[config.mk]
export PLATFORM = ihp-sg13g2
export DESIGN_NAME = keypad4x4_scan
export DESIGN_NICKNAME = d
export VERILOG_FILES = /design/src/rtl/keypad4x4_scan.sv
export SDC_FILE = /design/constraint.sdc
export NUM_CORES = 1
export LEC_CHECK = 0
export ABC_AREA = 1
export BUFFER_PORTS_ARGS = -buffer_cell sg13g2_buf_1
export CAP_MARGIN = 20
export CORE_MARGIN = 35
export CORE_UTILIZATION = 55
export CTS_BUF_LIST = sg13g2_buf_8
export DETAILED_ROUTE_END_ITERATION = 10
export PLACE_DENSITY = 0.86
export SLEW_MARGIN = 20
export SYNTH_ARGS = -nofsm -noshare
export SYNTH_HDL_FRONTEND = slang
export SYNTH_SLANG_ARGS = --single-unit
[constraint.sdc]
create_clock -name clk -period 2.5 [get_ports clk]
set_clock_uncertainty 0.15 [all_clocks]
set_input_delay 0.125 -clock clk [delete_from_list [all_inputs] [get_ports clk]]
set_output_delay 0.125 -clock clk [all_outputs]
set_load 0.005 [all_outputs]
[src/rtl/keypad4x4_scan.sv]
// keypad4x4_scan: 4x4 active-low matrix keypad scanner with frame debounce and a valid/ack key queue.
// Latency: the key code is valid on the clock edge after the closing tick of the DEBOUNCE_N-th matching frame.
// Backpressure: one code is held until acked; a press arriving while a code is pending is dropped and o_overflow is set.
//
// Ports:
//   clk, rstn     clock, asynchronous active-low reset
//   i_col[3:0]    column lines, active-low, asynchronous (2-flop synchronized here)
//   i_key_ack     consumer acknowledge, level-sampled
//   o_row[3:0]    row drive, active-low one-hot
//   o_key_code    {row[1:0], col[1:0]} of the pending key
//   o_key_valid   a key code is pending
//   o_key_down    a debounced key is currently held
//   o_overflow    a press was dropped while a code was pending
//
// Optional feature: define KEYPAD_REPEAT_EN for auto-repeat while a key is held
// (first repeat after REPEAT_DELAY frames, then every REPEAT_RATE frames).
module keypad4x4_scan #(
  parameter int SCAN_DIV_W   = 15,
  parameter int DEBOUNCE_N   = 4,
  parameter int REPEAT_DELAY = 20,
  parameter int REPEAT_RATE  = 5
) (
  input  logic       clk,
  input  logic       rstn,
  input  logic [3:0] i_col,
  input  logic       i_key_ack,
  output logic [3:0] o_row,
  output logic [3:0] o_key_code,
  output logic       o_key_valid,
  output logic       o_key_down,
  output logic       o_overflow
);

  // Parameter sanity: the debounce counter is 4 bits wide, repeat intervals must be non-zero.
  if (DEBOUNCE_N < 1 || DEBOUNCE_N > 15 || REPEAT_DELAY < 1 || REPEAT_RATE < 1) begin : g_bad_param
    $error("keypad4x4_scan: parameter out of range");
  end

  localparam logic [3:0] DBN = 4'(DEBOUNCE_N);

  typedef enum logic [1:0] {
    ST_IDLE,
    ST_DEBOUNCE,
    ST_HELD,
    ST_RELEASE
  } state_t;

  logic [3:0]            col_s1, col_s2;
  logic [SCAN_DIV_W-1:0] presc;
  logic [1:0]            row_idx;
  logic [11:0]           frame_acc;   // low columns of rows 0..2 of the current frame
  logic                  tick;
  logic                  frame_close;
  logic [3:0]            row_low;
  logic [15:0]           frame_now;
  logic [4:0]            n_low;
  logic [3:0]            code_f;
  logic                  is_none, is_single, is_multi;

  state_t                state, state_nx;
  logic [3:0]            cand, cand_nx;
  logic [3:0]            cnt, cnt_nx, cnt_inc;
  logic                  emit, start_new;
  logic                  rep_hit;

  // ---------------- column synchronizer ----------------
  always_ff @(posedge clk or negedge rstn) begin
    if (!rstn) begin
      col_s1 <= 4'hF;
      col_s2 <= 4'hF;
    end else begin
      col_s1 <= i_col;
      col_s2 <= col_s1;
    end
  end

  // ---------------- prescaler, row scan, frame capture ----------------
  assign tick        = &presc;
  assign frame_close = tick && (row_idx == 2'd3);
  assign row_low     = ~col_s2;
  assign o_row       = ~(4'b0001 << row_idx);

  always_ff @(posedge clk or negedge rstn) begin
    if (!rstn) begin
      presc     <= '0;
      row_idx   <= 2'd0;
      frame_acc <= '0;
    end else begin
      presc <= presc + 1'b1;
      if (tick) begin
        row_idx <= row_idx + 2'd1;
        case (row_idx)
          2'd0:    frame_acc[3:0]  <= row_low;
          2'd1:    frame_acc[7:4]  <= row_low;
          2'd2:    frame_acc[11:8] <= row_low;
          default: frame_acc       <= '0;   // row 3 closes the frame; start the next one clean
        endcase
      end
    end
  end

  // Row 3 is classified straight from the synchronizer on the closing tick.
  assign frame_now = {row_low, frame_acc};

  always_comb begin
    n_low  = '0;
    code_f = '0;
    for (int i = 0; i < 16; i++) begin
      if (frame_now[i]) begin
        n_low  = n_low + 5'd1;
        code_f = 4'(i);
      end
    end
  end

  assign is_none   = (n_low == 5'd0);
  assign is_single = (n_low == 5'd1);
  assign is_multi  = !is_none && !is_single;

  // ---------------- auto-repeat ----------------
`ifdef KEYPAD_REPEAT_EN
  localparam logic [7:0] REP_DLY  = 8'(REPEAT_DELAY);
  localparam logic [7:0] REP_RATE = 8'(REPEAT_RATE);

  logic [7:0] rep_cnt;
  logic       rep_first;

  assign rep_hit = (rep_cnt + 8'd1) >= (rep_first ? REP_DLY : REP_RATE);

  always_ff @(posedge clk or negedge rstn) begin
    if (!rstn) begin
      rep_cnt   <= '0;
      rep_first <= 1'b1;
    end else if (frame_close && !is_multi) begin
      if (state_nx == ST_HELD && state != ST_HELD) begin
        rep_cnt   <= '0;
        rep_first <= 1'b1;
      end else if (state == ST_HELD && is_single && code_f == cand) begin
        if (rep_hit) begin
          rep_cnt   <= '0;
          rep_first <= 1'b0;
        end else begin
          rep_cnt <= rep_cnt + 8'd1;
        end
      end
    end
  end
`else
  assign rep_hit = 1'b0;
`endif

  // ---------------- debounce FSM ----------------
  assign cnt_inc = cnt + 4'd1;

  always_ff @(posedge clk or negedge rstn) begin
    if (!rstn) begin
      state <= ST_IDLE;
      cand  <= '0;
      cnt   <= '0;
    end else begin
      state <= state_nx;
      cand  <= cand_nx;
      cnt   <= cnt_nx;
    end
  end

  always_comb begin
    state_nx  = state;
    cand_nx   = cand;
    cnt_nx    = cnt;
    emit      = 1'b0;
    start_new = 1'b0;
    // MULTI frames are ambiguous (ghosting / two fingers) and change nothing.
    if (frame_close && !is_multi) begin
      case (state)
        ST_IDLE: begin
          if (is_single) start_new = 1'b1;
        end
        ST_DEBOUNCE: begin
          if (is_none) begin
            state_nx = ST_IDLE;
            cnt_nx   = '0;
          end else if (code_f == cand) begin
            cnt_nx = cnt_inc;
            if (cnt_inc >= DBN) begin
              emit     = 1'b1;
              state_nx = ST_HELD;
            end
          end else begin
            start_new = 1'b1;
          end
        end
        ST_HELD: begin
          if (is_none) begin
            if (DBN <= 4'd1) begin
              state_nx = ST_IDLE;
              cnt_nx   = '0;
            end else begin
              state_nx = ST_RELEASE;
              cnt_nx   = 4'd1;
            end
          end else if (code_f == cand) begin
            if (rep_hit) emit = 1'b1;
          end
        end
        ST_RELEASE: begin
          if (is_none) begin
            if (cnt_inc >= DBN) begin
              state_nx = ST_IDLE;
              cnt_nx   = '0;
            end else begin
              cnt_nx = cnt_inc;
            end
          end else if (code_f == cand) begin
            state_nx = ST_HELD;   // bounce during release: same key, no new press
          end else begin
            start_new = 1'b1;
          end
        end
        default: state_nx = ST_IDLE;
      endcase
      // A new candidate key; with a one-frame debounce it is accepted immediately.
      if (start_new) begin
        cand_nx = code_f;
        cnt_nx  = 4'd1;
        if (DBN <= 4'd1) begin
          emit     = 1'b1;
          state_nx = ST_HELD;
        end else begin
          state_nx = ST_DEBOUNCE;
        end
      end
    end
  end

  assign o_key_down = (state == ST_HELD) || (state == ST_RELEASE);

  // ---------------- output slot ----------------
  always_ff @(posedge clk or negedge rstn) begin
    if (!rstn) begin
      o_key_code  <= '0;
      o_key_valid <= 1'b0;
      o_overflow  <= 1'b0;
    end else if (emit) begin
      if (!o_key_valid || i_key_ack) begin
        o_key_code  <= cand_nx;
        o_key_valid <= 1'b1;
        o_overflow  <= 1'b0;
      end else begin
        o_overflow <= 1'b1;
      end
    end else if (i_key_ack && o_key_valid) begin
      o_key_valid <= 1'b0;
      o_overflow  <= 1'b0;
    end
  end

endmodule

==> metrics.csv, run 1 <==
stage,metric,value,unit
outcome,run status,"finished, violations left",
outcome,failing checks,negative setup slack,
sta,part of the cycle the worst path needs,118.4,%
placed_design,dpl hpwl,6415,um
logic_synthesis,"Avg Cell Area, Syn",14.72,um^2
sta,"Hold Violations, Final",0,
clock_tree,H-tree levels,3,
routing,WL Metal2,5003,um
sta,Fin Setup TNS,-6.446,ns
global_routing,first-pass GRT wire length,14540,um
floorplanning,Die Y,166.0,um
critical_path,worst-path maximum fanout,4,
critical_path,Crit path arrival time,2.86,ns
clock_tree,total clock sinks,53,
floorplanning,Initial Utilization,58.44,%
finish,most frequent cells in the layout,"buf_1 (80), nand2_1 (62), inv_1 (52)",
floorplanning,die area,0.02754,mm^2
clock_tree,TritonCTS buffer count,9,
routing,Metal3 WL post-DR,3367,um
logic_synthesis,Yosys Warn Count,1,
routing,total number of vias,2597,
critical_path,CP Data Required Time,2.40,ns
floorplanning,Core ar.,0.008666,mm^2
logic_synthesis,syn_nets,351,
logic_synthesis,compound-gate portion of the synthesized area,7.166,%
logic_synthesis,main combinational cell family by area after synthesis,simple AND/OR/NAND/NOR gates,
sta,pins over their fanout limit,0,
global_routing,total track usage,4.327,%
critical_path,Worst R2R Setup Slack,-0.46,ns
routing,post-route ant nets,0,
logic_synthesis,synth top area cells,"dfrbpq_1 (51%), nand2_1 (11%), nand3_1 (7.3%)",
sta,slew margin rel.,84.70,%
global_routing,grt ovf,0,
finish,antenna diode count,0,
routing,DRC errors left,0,
finish,"commonest non-fill, non-tap cell in the layout",buf_1,
clock_tree,CTS tree,done,
clock_tree,clock tree buffer depth,2,
logic_synthesis,post-synthesis xor/xnor area fraction,5.446,%
sta,RSZ-0062 raised after global routing,yes,
power_and_ir_drop,power per cell area,273.2,mW/mm^2
critical_path,Setup crit end kind,register,
hold_path,HP Class,input pin to async pin,
floorplanning,Tap Cells,0,
floorplanning,num rows,24,
clock_tree,Root Driver,buf_8,
sta,Slew @ Worst Pin,0.3837,ns
logic_synthesis,register area share after synthesis,51.27,%
sta,minimum clock period after layout,2.960,ns
floorplanning,Ports,18,
logic_synthesis,Synth Instances,344,
placed_design,pre-CTS setup slack,-0.3208,ns
global_routing,vias in the first global route,2489,
power_and_ir_drop,VDD IR max,3.000,mV
logic_synthesis,synth unique cells,22,
placed_design,routability cong.,0.4845,
global_routing,initial antenna violation count,0,
finish,Final Net Count,453,
finish,fraction of layout cells with a size suffix above 1,12.64,%
power_and_ir_drop,LEAKAGE,199.7,nW
run,max cap viols,0,
routing,drt wl/cell,19.69,um
logic_synthesis,simple-gate share of the synthesized area,30.92,%
logic_synthesis,"Cell Area, Synth",0.005064,mm^2
routing,vias per inst,5.758,
sta,"Worst Setup Slack, final",-0.4603,ns
routing,Iter 0 DRT Violations,189,
sta,max-slew violations,0,
logic_synthesis,Synth Register Bits,53,
critical_path,critical path launch point type,register,
placed_design,PortBufs,17,
clock_tree,Clock Latency Late Sink,0.17,ns
clock_tree,"CTS clk-pin slew, worst paths",0.03,ns
routing,Routed Metal4 length,496,um
routing,drt total wl,8882,um
global_routing,pin count of the biggest net entering global routing,9,
critical_path,critical setup path kind,register to register,
sta,Achievable Freq,337.8,MHz
logic_synthesis,mux contribution to synthesized area,0,%
routing,first drt pass iteration count,4,
finish,P&R area growth vs syn,20.75,%
sta,Setup-failing EPs final,16,
floorplanning,Chip Width,166.0,um
logic_synthesis,Yosys top cell area share,51.27,%
logic_synthesis,post-synth top area cell,dfrbpq_1,
-- critical path, cell delays in order, from the launching register on --
cell and delay [ns]:
dfrbpq_2 0.21, inv_4 0.03, nand2_2 0.04, nand3_1 0.12, nand3_1 0.10, nand3_1 0.15
nand2_1 0.08, nand2b_1 0.11, nand3_1 0.11, nand3_1 0.14, nand3_1 0.08, nand3_1 0.10
nand2_1 0.07, nand2_2 0.06, nand3_1 0.08, nand3_1 0.15, buf_1 0.11, nand3_1 0.05
nand3_1 0.12, nand3_1 0.10, buf_1 0.10, and3_2 0.15, nand3_1 0.13, nor2_2 0.10
buf_2 0.10, nand2_1 0.06, nand2_1 0.04
-- layout make-up --
cell class / instances / area [um^2]
inverter: 47 / 263.1
sequential: 53 / 2600
multi-input combinational: 244 / 2286
fill: 379 / 2551
clock inverter: 7 / 38.10
clock buffer: 9 / 212.3
timing repair buffer: 91 / 714.9
-- cell usage after synthesis, drive strengths merged --
| master | count |
|---|---|
| and2 | 1 |
| nor2b | 9 |
| nand2b | 2 |
| nand4 | 7 |
| and3 | 4 |
| nand3b | 1 |
| inv | 47 |
| nor3 | 3 |
| xor2 | 5 |
| nand2 | 90 |
| nand3 | 41 |
| o21ai | 24 |
| nor4 | 4 |
| nor2 | 23 |
| dfrbpq | 53 |
| xnor2 | 14 |
| a21oi | 16 |
-- path summary, 6_finish.rpt --
| kind | from | cells past startpoint | endpoint |
|---|---|---|---|
| min in group clk | i_key_ack | 3 | o_key_valid |
| max in group asynchronous | rstn | 4 | presc[7] |
| max | frame_acc[1] | 26 | o_key_code[1] |
| max reg2reg | frame_acc[1] | 26 | o_key_code[1] |
| min reg2reg | col_s1[2] | 0 | col_s2[2] |
| min | rstn | 1 | o_key_code[0] |
-- sequential cells by signal, indices dropped and copies added (netlist names) --
| signal | flops |
|---|---|
| o_key_code | 4 |
| cnt | 4 |
| row_idx | 2 |
| col_s1 | 4 |
| col_s2 | 4 |
| frame_acc | 12 |
| o_key_valid | 1 |
| o_overflow | 1 |
| state | 2 |
| presc | 15 |
| cand | 4 |
-- kinds of logic after synthesis --
family	after synthesis
flip-flops	53
buffers and inverters	47
AND/OR/NAND/NOR	185
AO/OA/AOI/OAI	40
XOR/XNOR	19
-- report_power, final --
| group | internal [mW] | switching, mW |
|---|---|---|
| Combinational | 0.0204 | 0.0334 |
| Sequential | 1.14 | 0.00249 |
| Clock | 0.273 | 0.198 |
-- stage by stage --
stage	power, mW	hold WS (ns)	instance area [um^2]	util, %	std cells
CTS	1.673	0.01493	6004	69.28	441
finish	1.670	0.01821	6115	70.56	451
detailed placement	1.198	0.03422	5512	63.61	404
global placement	1.197	0.03450	5512	63.61	404
global route	1.712	0.01108	6115	70.56	451
floorplan	1.175	0.02584	5075	-	344
-- what timing repair did --
action | 4_1_cts | 5_1_grt
hold endpoints to repair | 4 | 0
hold buffers | 4 | 0
setup buffers | 17 | 10
resized for setup | 14 | 10
setup endpoints to repair | 16 | 16
pin swaps | 18 | 25
-- per-layer routing --
metal   up-vias  GRT usage, %  part of all wire (%)
Metal5        -             0                  0.16
Metal3       95         5.883                    38
Metal1     1368             -                     -
Metal2     1132         12.02                    56
Metal4        2       0.07835                   5.6
Note: power is estimated with default switching activity, not from simulation.
==> run 2, diff against run 1 <==
- BUFFER_PORTS_ARGS: -buffer_cell sg13g2_buf_1 -> default
- DONT_BUFFER_PORTS: default -> 1
- PLACE_DENSITY: 0.86 -> 0.83
==> run 2 against run 1 <==
Effect of this change:
- the run still ends with negative setup slack unresolved
- clock-buffer cell count unchanged
- non-clock buffer count down 23
- total power about the same
- critical endpoint is now cnt[0]
- largest cell class unchanged
==> metrics.csv, run 2 (synthesis gave the netlist of run 1 again) <==
stage,metric,value,unit,change
critical_path,slowest library cell on the worst path,dfrbpq_2,,
finish,antenna diode count,0,,unchanged
global_routing,first-pass GRT wire length,13550,um,-6.8%
routing,drt total wl,8707,um,-2.0%
outcome,run status,"finished, violations left",,
critical_path,Worst path most repeated cell,nand3_1,,
clock_tree,CTS tree,done,,
finish,max reg flops,15,,unchanged
finish,fraction of layout cells with a size suffix above 1,11.45,%,-1.2 points
clock_tree,TritonCTS buffer count,9,,unchanged
routing,Metal3 WL post-DR,3392,um,+0.74%
sta,"Worst Setup Slack, final",-0.3648,ns,+0.09554 ns
routing,total number of vias,2536,,-2.3%
critical_path,Crit path arrival time,2.77,ns,-0.09 ns
global_routing,grt ovf,0,,unchanged
placed_design,dpl hpwl,6074,um,-5.3%
placed_design,PortBufs,0,,-17
clock_tree,clock tree buffer depth,2,,unchanged
floorplanning,Core ar.,0.008666,mm^2,unchanged
sta,minimum clock period after layout,2.865,ns,-0.09554 ns
run,max cap viols,0,,unchanged
clock_tree,Root Driver,buf_8,,
power_and_ir_drop,LEAKAGE,201.6,nW,+0.95%
power_and_ir_drop,VDD IR max,4.247,mV,+42%
floorplanning,Ports,18,,unchanged
sta,slew margin rel.,83.10,%,-1.6 points
routing,WL Metal2,5019,um,+0.32%
critical_path,critical path launch point type,register,,
floorplanning,Die Y,166.0,um,unchanged
critical_path,worst-path maximum fanout,6,,+2
floorplanning,Tap Cells,0,,unchanged
routing,post-route ant nets,0,,unchanged
critical_path,critical path buffer and inverter count,2,,-2
finish,most frequent cells in the layout,"nand2_1 (63), buf_1 (59), inv_1 (52)",,
floorplanning,num rows,24,,unchanged
clock_tree,H-tree levels,3,,unchanged
sta,max-slew violations,0,,unchanged
routing,vias per inst,5.925,,+2.9%
sta,"Hold Violations, Final",0,,unchanged
routing,Routed Metal4 length,295,um,-41%
sta,RSZ-0062 raised after global routing,yes,,
finish,Top reg by flops,presc,,
routing,DRC errors left,0,,unchanged
routing,DR top layer,Metal4,,
routing,first drt pass iteration count,4,,unchanged
clock_tree,"CTS clk-pin slew, worst paths",0.03,ns,about the same
placed_design,routability cong.,0.4845,,unchanged
hold_path,HP Class,register to register,,
placed_design,pre-CTS setup slack,-0.2780,ns,+0.04271 ns
sta,Slew @ Worst Pin,0.4239,ns,+0.04019 ns
global_routing,initial antenna violation count,0,,unchanged
global_routing,vias in the first global route,2373,,-4.7%
critical_path,CP Data Required Time,2.41,ns,about the same
routing,drt wl/cell,20.34,um,+3.3%
finish,"commonest non-fill, non-tap cell in the layout",nand2_1,,
critical_path,critical setup path kind,register to register,,
sta,Achievable Freq,349.1,MHz,+3.3%
sta,Fin Setup TNS,-5.021,ns,+1.425 ns
sta,pins over their fanout limit,0,,unchanged
finish,P&R area growth vs syn,17.23,%,
critical_path,CP max stage delay,0.21,ns,about the same
finish,Regs by FF count,"presc (15), frame_acc (12)",,
critical_path,"CP delay by family, top",simple AND/OR/NAND/NOR gates,,
sta,Setup-failing EPs final,16,,unchanged
global_routing,total track usage,4.042,%,-0.28 points
routing,Iter 0 DRT Violations,154,,-19%
floorplanning,Chip Width,166.0,um,unchanged
clock_tree,total clock sinks,53,,unchanged
sta,part of the cycle the worst path needs,114.6,%,-3.8 points
critical_path,Setup crit end kind,register,,
finish,Final Net Count,430,,-5.1%
floorplanning,Initial Utilization,58.44,%,unchanged
power_and_ir_drop,power per cell area,281.4,mW/mm^2,+3.0%
floorplanning,die area,0.02754,mm^2,unchanged
clock_tree,Clock Latency Late Sink,0.17,ns,about the same
outcome,failing checks,negative setup slack,,
global_routing,pin count of the biggest net entering global routing,54,,+45
run 2: worst paths after layout:
| check | slack [ns] | depth (start not counted) | endpoint | startpoint |
|---|---|---|---|---|
| min in group asynchronous | 0.51 | 2 | state[0] | rstn |
| worst min-delay path | 0.04 | 0 | col_s2[3] | col_s1[3] |
| max in group asynchronous | 1.02 | 5 | col_s1[3] | rstn |
| worst max register to register | -0.36 | 28 | cnt[0] | frame_acc[1] |
| worst min register to register | 0.04 | 0 | col_s2[3] | col_s1[3] |
| worst max-delay path | -0.36 | 28 | cnt[0] | frame_acc[1] |
run 2: final cells by class:
type,count,area [um^2]
Clock buffer,9,212.3
Clock inverter,7,38.10
Fill cell,424,2729
Inverter,47,263.1
Multi-Input combinational cell,244,2270
Sequential cell,53,2600
Timing Repair Buffer,68,553.4
run 2: repair_timing:
action | in CTS | in global routing
hold buffers | 6 | 0
pin swaps | 16 | 17
gates cloned | 0 | 0
gates resized for setup | 7 | 10
setup buffers | 10 | 8
setup endpoints to repair | 16 | 16
endpoints found under the hold margin | 59 | 0
run 2: power by group:
group,total [mW],internal [mW],switching [mW]
Combinational,0.0533,0.0207,0.0326
Clock,0.472,0.273,0.199
Sequential,1.14,1.14,0.00258
Total,1.67,1.44,0.234
run 2: metrics by stage:
stage          total power [mW]  hold WS [ns]  instance area [um^2]  util (%)  instances
6_report                  1.671       0.04134                  5937     68.51        428
3_3_place_gp              1.185       0.02829                  5352     61.77        382
5_1_grt                   1.718       0.04651                  5937     68.51        428
4_1_cts                   1.677       0.04067                  5784     66.75        412
3_5_place_dp              1.185       0.03077                  5352     61.77        382
2_1_floorplan             1.175       0.02584                  5075         -        344
run 2: routing by layer:
layer   vias to the layer above  GRT usage, %
Metal5                        -             0
Metal4                        0             0
Metal3                       61         5.945
Metal2                     1143         10.73
Metal1                     1332             -
==> run 3, diff against run 2 <==
- CORE_UTILIZATION: 55 -> 57
- PLACE_DENSITY: 0.83 -> 0.85
==> run 3 against run 2 <==
Effect of this change:
- the flow still finishes with violations (negative setup slack)
- first-iteration DRC count up 47%
- cell count up 1.2%
- non-clock buffer count rose by 5
- flip-flop and latch count unchanged
- utilization grew 1.2 points
- largest power group unchanged
- worst setup slack lost 0.055 ns
==> metrics.csv, run 3 (synthesis gave the netlist of run 1 again) <==
stage,metric,value,unit,change
outcome,run status,"finished, violations left",,
outcome,failing checks,negative setup slack,,
placed_design,dpl hpwl,5977,um,-1.6%
finish,antenna diode count,0,,unchanged
finish,Fill cells,383,,-9.7%
clock_tree,TritonCTS buffer count,9,,unchanged
run,max cap viols,0,,unchanged
global_routing,initial antenna violation count,0,,unchanged
routing,total number of vias,2513,,-0.91%
sta,worst hold slack,0.04278,ns,+0.001436 ns
hold_path,HP Class,register to register,,
hold_path,hold endpoint,col_s2[2],,
critical_path,FF-to-FF Start,frame_acc[1],,
clock_tree,clock tree buffer depth,2,,unchanged
critical_path,Worst R2R Setup Slack,-0.42,ns,-0.05 ns
routing,post-route ant nets,0,,unchanged
sta,pins over their fanout limit,0,,unchanged
finish,"Non-Filler Cell Area, Final",0.005949,mm^2,+0.21%
routing,drt total wl,8843,um,+1.6%
floorplanning,Die Y,164.3,um,-1.0%
sta,Slew @ Worst Pin,0.3704,ns,-0.05345 ns
placed_design,routability cong.,0.4892,,+0.97%
critical_path,CP max stage delay,0.20,ns,about the same
global_routing,vias in the first global route,2405,,+1.3%
hold_path,worst hold start,col_s1[2],,
sta,max-slew violations,0,,unchanged
clock_tree,total clock sinks,53,,unchanged
routing,DRC errors left,0,,unchanged
floorplanning,Tap Cells,0,,unchanged
finish,most frequent cells in the layout,"nand2_1 (67), buf_1 (66), inv_1 (52)",,
floorplanning,die area,0.02698,mm^2,-2.0%
routing,first drt pass iteration count,4,,unchanged
sta,part of the cycle the worst path needs,116.8,%,+2.2 points
critical_path,worst-path maximum fanout,7,,+1
critical_path,Setup crit end kind,register,,
floorplanning,Ports,18,,unchanged
floorplanning,Core ar.,0.008535,mm^2,-1.5%
sta,slew margin rel.,85.23,%,+2.1 points
global_routing,grt ovf,0,,unchanged
global_routing,first-pass GRT wire length,14460,um,+6.7%
floorplanning,Chip Width,164.3,um,-1.0%
clock_tree,Clock Latency Late Sink,0.17,ns,about the same
sta,Setup-failing EPs final,16,,unchanged
critical_path,reg2reg path depth,32,,+14%
finish,"commonest non-fill, non-tap cell in the layout",nand2_1,,
sta,minimum clock period after layout,2.919,ns,+0.05458 ns
global_routing,pin count of the biggest net entering global routing,54,,unchanged
finish,Top reg by flops,presc,,
critical_path,CP Data Required Time,2.40,ns,about the same
placed_design,PortBufs,0,,unchanged
critical_path,critical setup path kind,register to register,,
critical_path,Crit path arrival time,2.82,ns,+0.05 ns
clock_tree,Root Driver,buf_8,,
placed_design,pre-CTS setup slack,-0.2895,ns,-0.01141 ns
routing,vias per inst,5.804,,-2.1%
placed_design,placed inst area,0.005345,mm^2,-0.14%
routing,Iter 0 DRT Violations,226,,+47%
floorplanning,Initial Utilization,59.33,%,+0.89 points
critical_path,slowest library cell on the worst path,dfrbpq_2,,
critical_path,Worst R2R End,o_key_code[3],,
critical_path,critical path launch point type,register,,
clock_tree,"CTS clk-pin slew, worst paths",0.03,ns,about the same
hold_path,Hold Path Cell Cnt,0,,unchanged
sta,"Worst Setup Slack, final",-0.4193,ns,-0.05458 ns
clock_tree,CTS tree,done,,
sta,"Hold Violations, Final",0,,unchanged
critical_path,Worst path most repeated cell,nand2_1,,
clock_tree,H-tree levels,3,,unchanged
finish,P&R area growth vs syn,17.48,%,
finish,Final Net Count,435,,+1.2%
sta,Achievable Freq,342.5,MHz,-1.9%
power_and_ir_drop,power per cell area,281.2,mW/mm^2,about the same
power_and_ir_drop,VDD IR max,7.633,mV,+80%
finish,max reg flops,15,,unchanged
global_routing,total track usage,4.554,%,+0.51 points
floorplanning,num rows,24,,unchanged
sta,RSZ-0062 raised after global routing,yes,,
power_and_ir_drop,LEAKAGE,199.8,nW,-0.91%
finish,fraction of layout cells with a size suffix above 1,9.700,%,-1.7 points
finish,Regs by FF count,"presc (15), frame_acc (12)",,
routing,drt wl/cell,20.42,um,+0.39%
-- run 3: area by class of cell --
class                           count  area (um^2)  area share [%]
Clock buffer                        9        212.3           3.568
Clock inverter                      7        38.10          0.6404
Inverter                           47        263.1           4.422
Multi-Input combinational cell    244         2250           37.82
Sequential cell                    53         2600           43.70
Timing Repair Buffer               73        586.1           9.851
-- run 3: critical path: cells and delay by family, from the launching register on --
family	cells	cell delay, ns
flip-flops	1	0.20
AO/OA/AOI/OAI	1	0.07
buffers and inverters	3	0.23
AND/OR/NAND/NOR	28	2.14
-- run 3: what timing repair did --
action                                  CTS  global route
resized for setup                         9             1
hold endpoints to repair                 59             0
setup buffers                            20             2
endpoints found under the setup margin   16            16
pin swaps                                20             3
hold buffers                              6             0
-- run 3: worst max-delay path by stage --
| stage | depth (start not counted) | to | startpoint | slack [ns] |
|---|---|---|---|---|
| after floorplan | 30 | cnt[2] | frame_acc[1] | -0.002 |
| after global placement | 31 | state[1] | frame_acc[1] | -0.1 |
| after detailed placement | 33 | state[0] | frame_acc[1] | -0.29 |
| after CTS | 32 | o_key_code[2] | frame_acc[1] | -0.24 |
| after global routing | 31 | o_key_code[3] | frame_acc[0] | -0.69 |
| final | 32 | o_key_code[3] | frame_acc[1] | -0.42 |
-- run 3: metrics by stage --
step / power, mW / util [%] / std cells / TNS (ns)
after CTS: 1.681 / 68.79 / 423 / -2.869
after detailed placement: 1.185 / 62.63 / 381 / -3.512
after global routing: 1.716 / 69.71 / 433 / -9.964
after floorplan: 1.175 / - / 344 / -0.004711
final: 1.673 / 69.71 / 433 / -5.493
after global placement: 1.184 / 62.63 / 381 / -0.7577
-- run 3: routing by layer --
metal | vias up | track usage [%] | routed length [um]
Metal1 | 1337 | - | -
Metal2 | 1103 | 12.55 | 5059
Metal3 | 73 | 6.274 | 3411
Metal4 | 0 | 0.1004 | 371
Metal5 | - | 0 | 0
-- run 3: report_power, final --
group          switching, mW  internal [mW]
logic                 0.0332         0.0198
clock network          0.201          0.274
registers            0.00251           1.14
total                  0.237           1.44
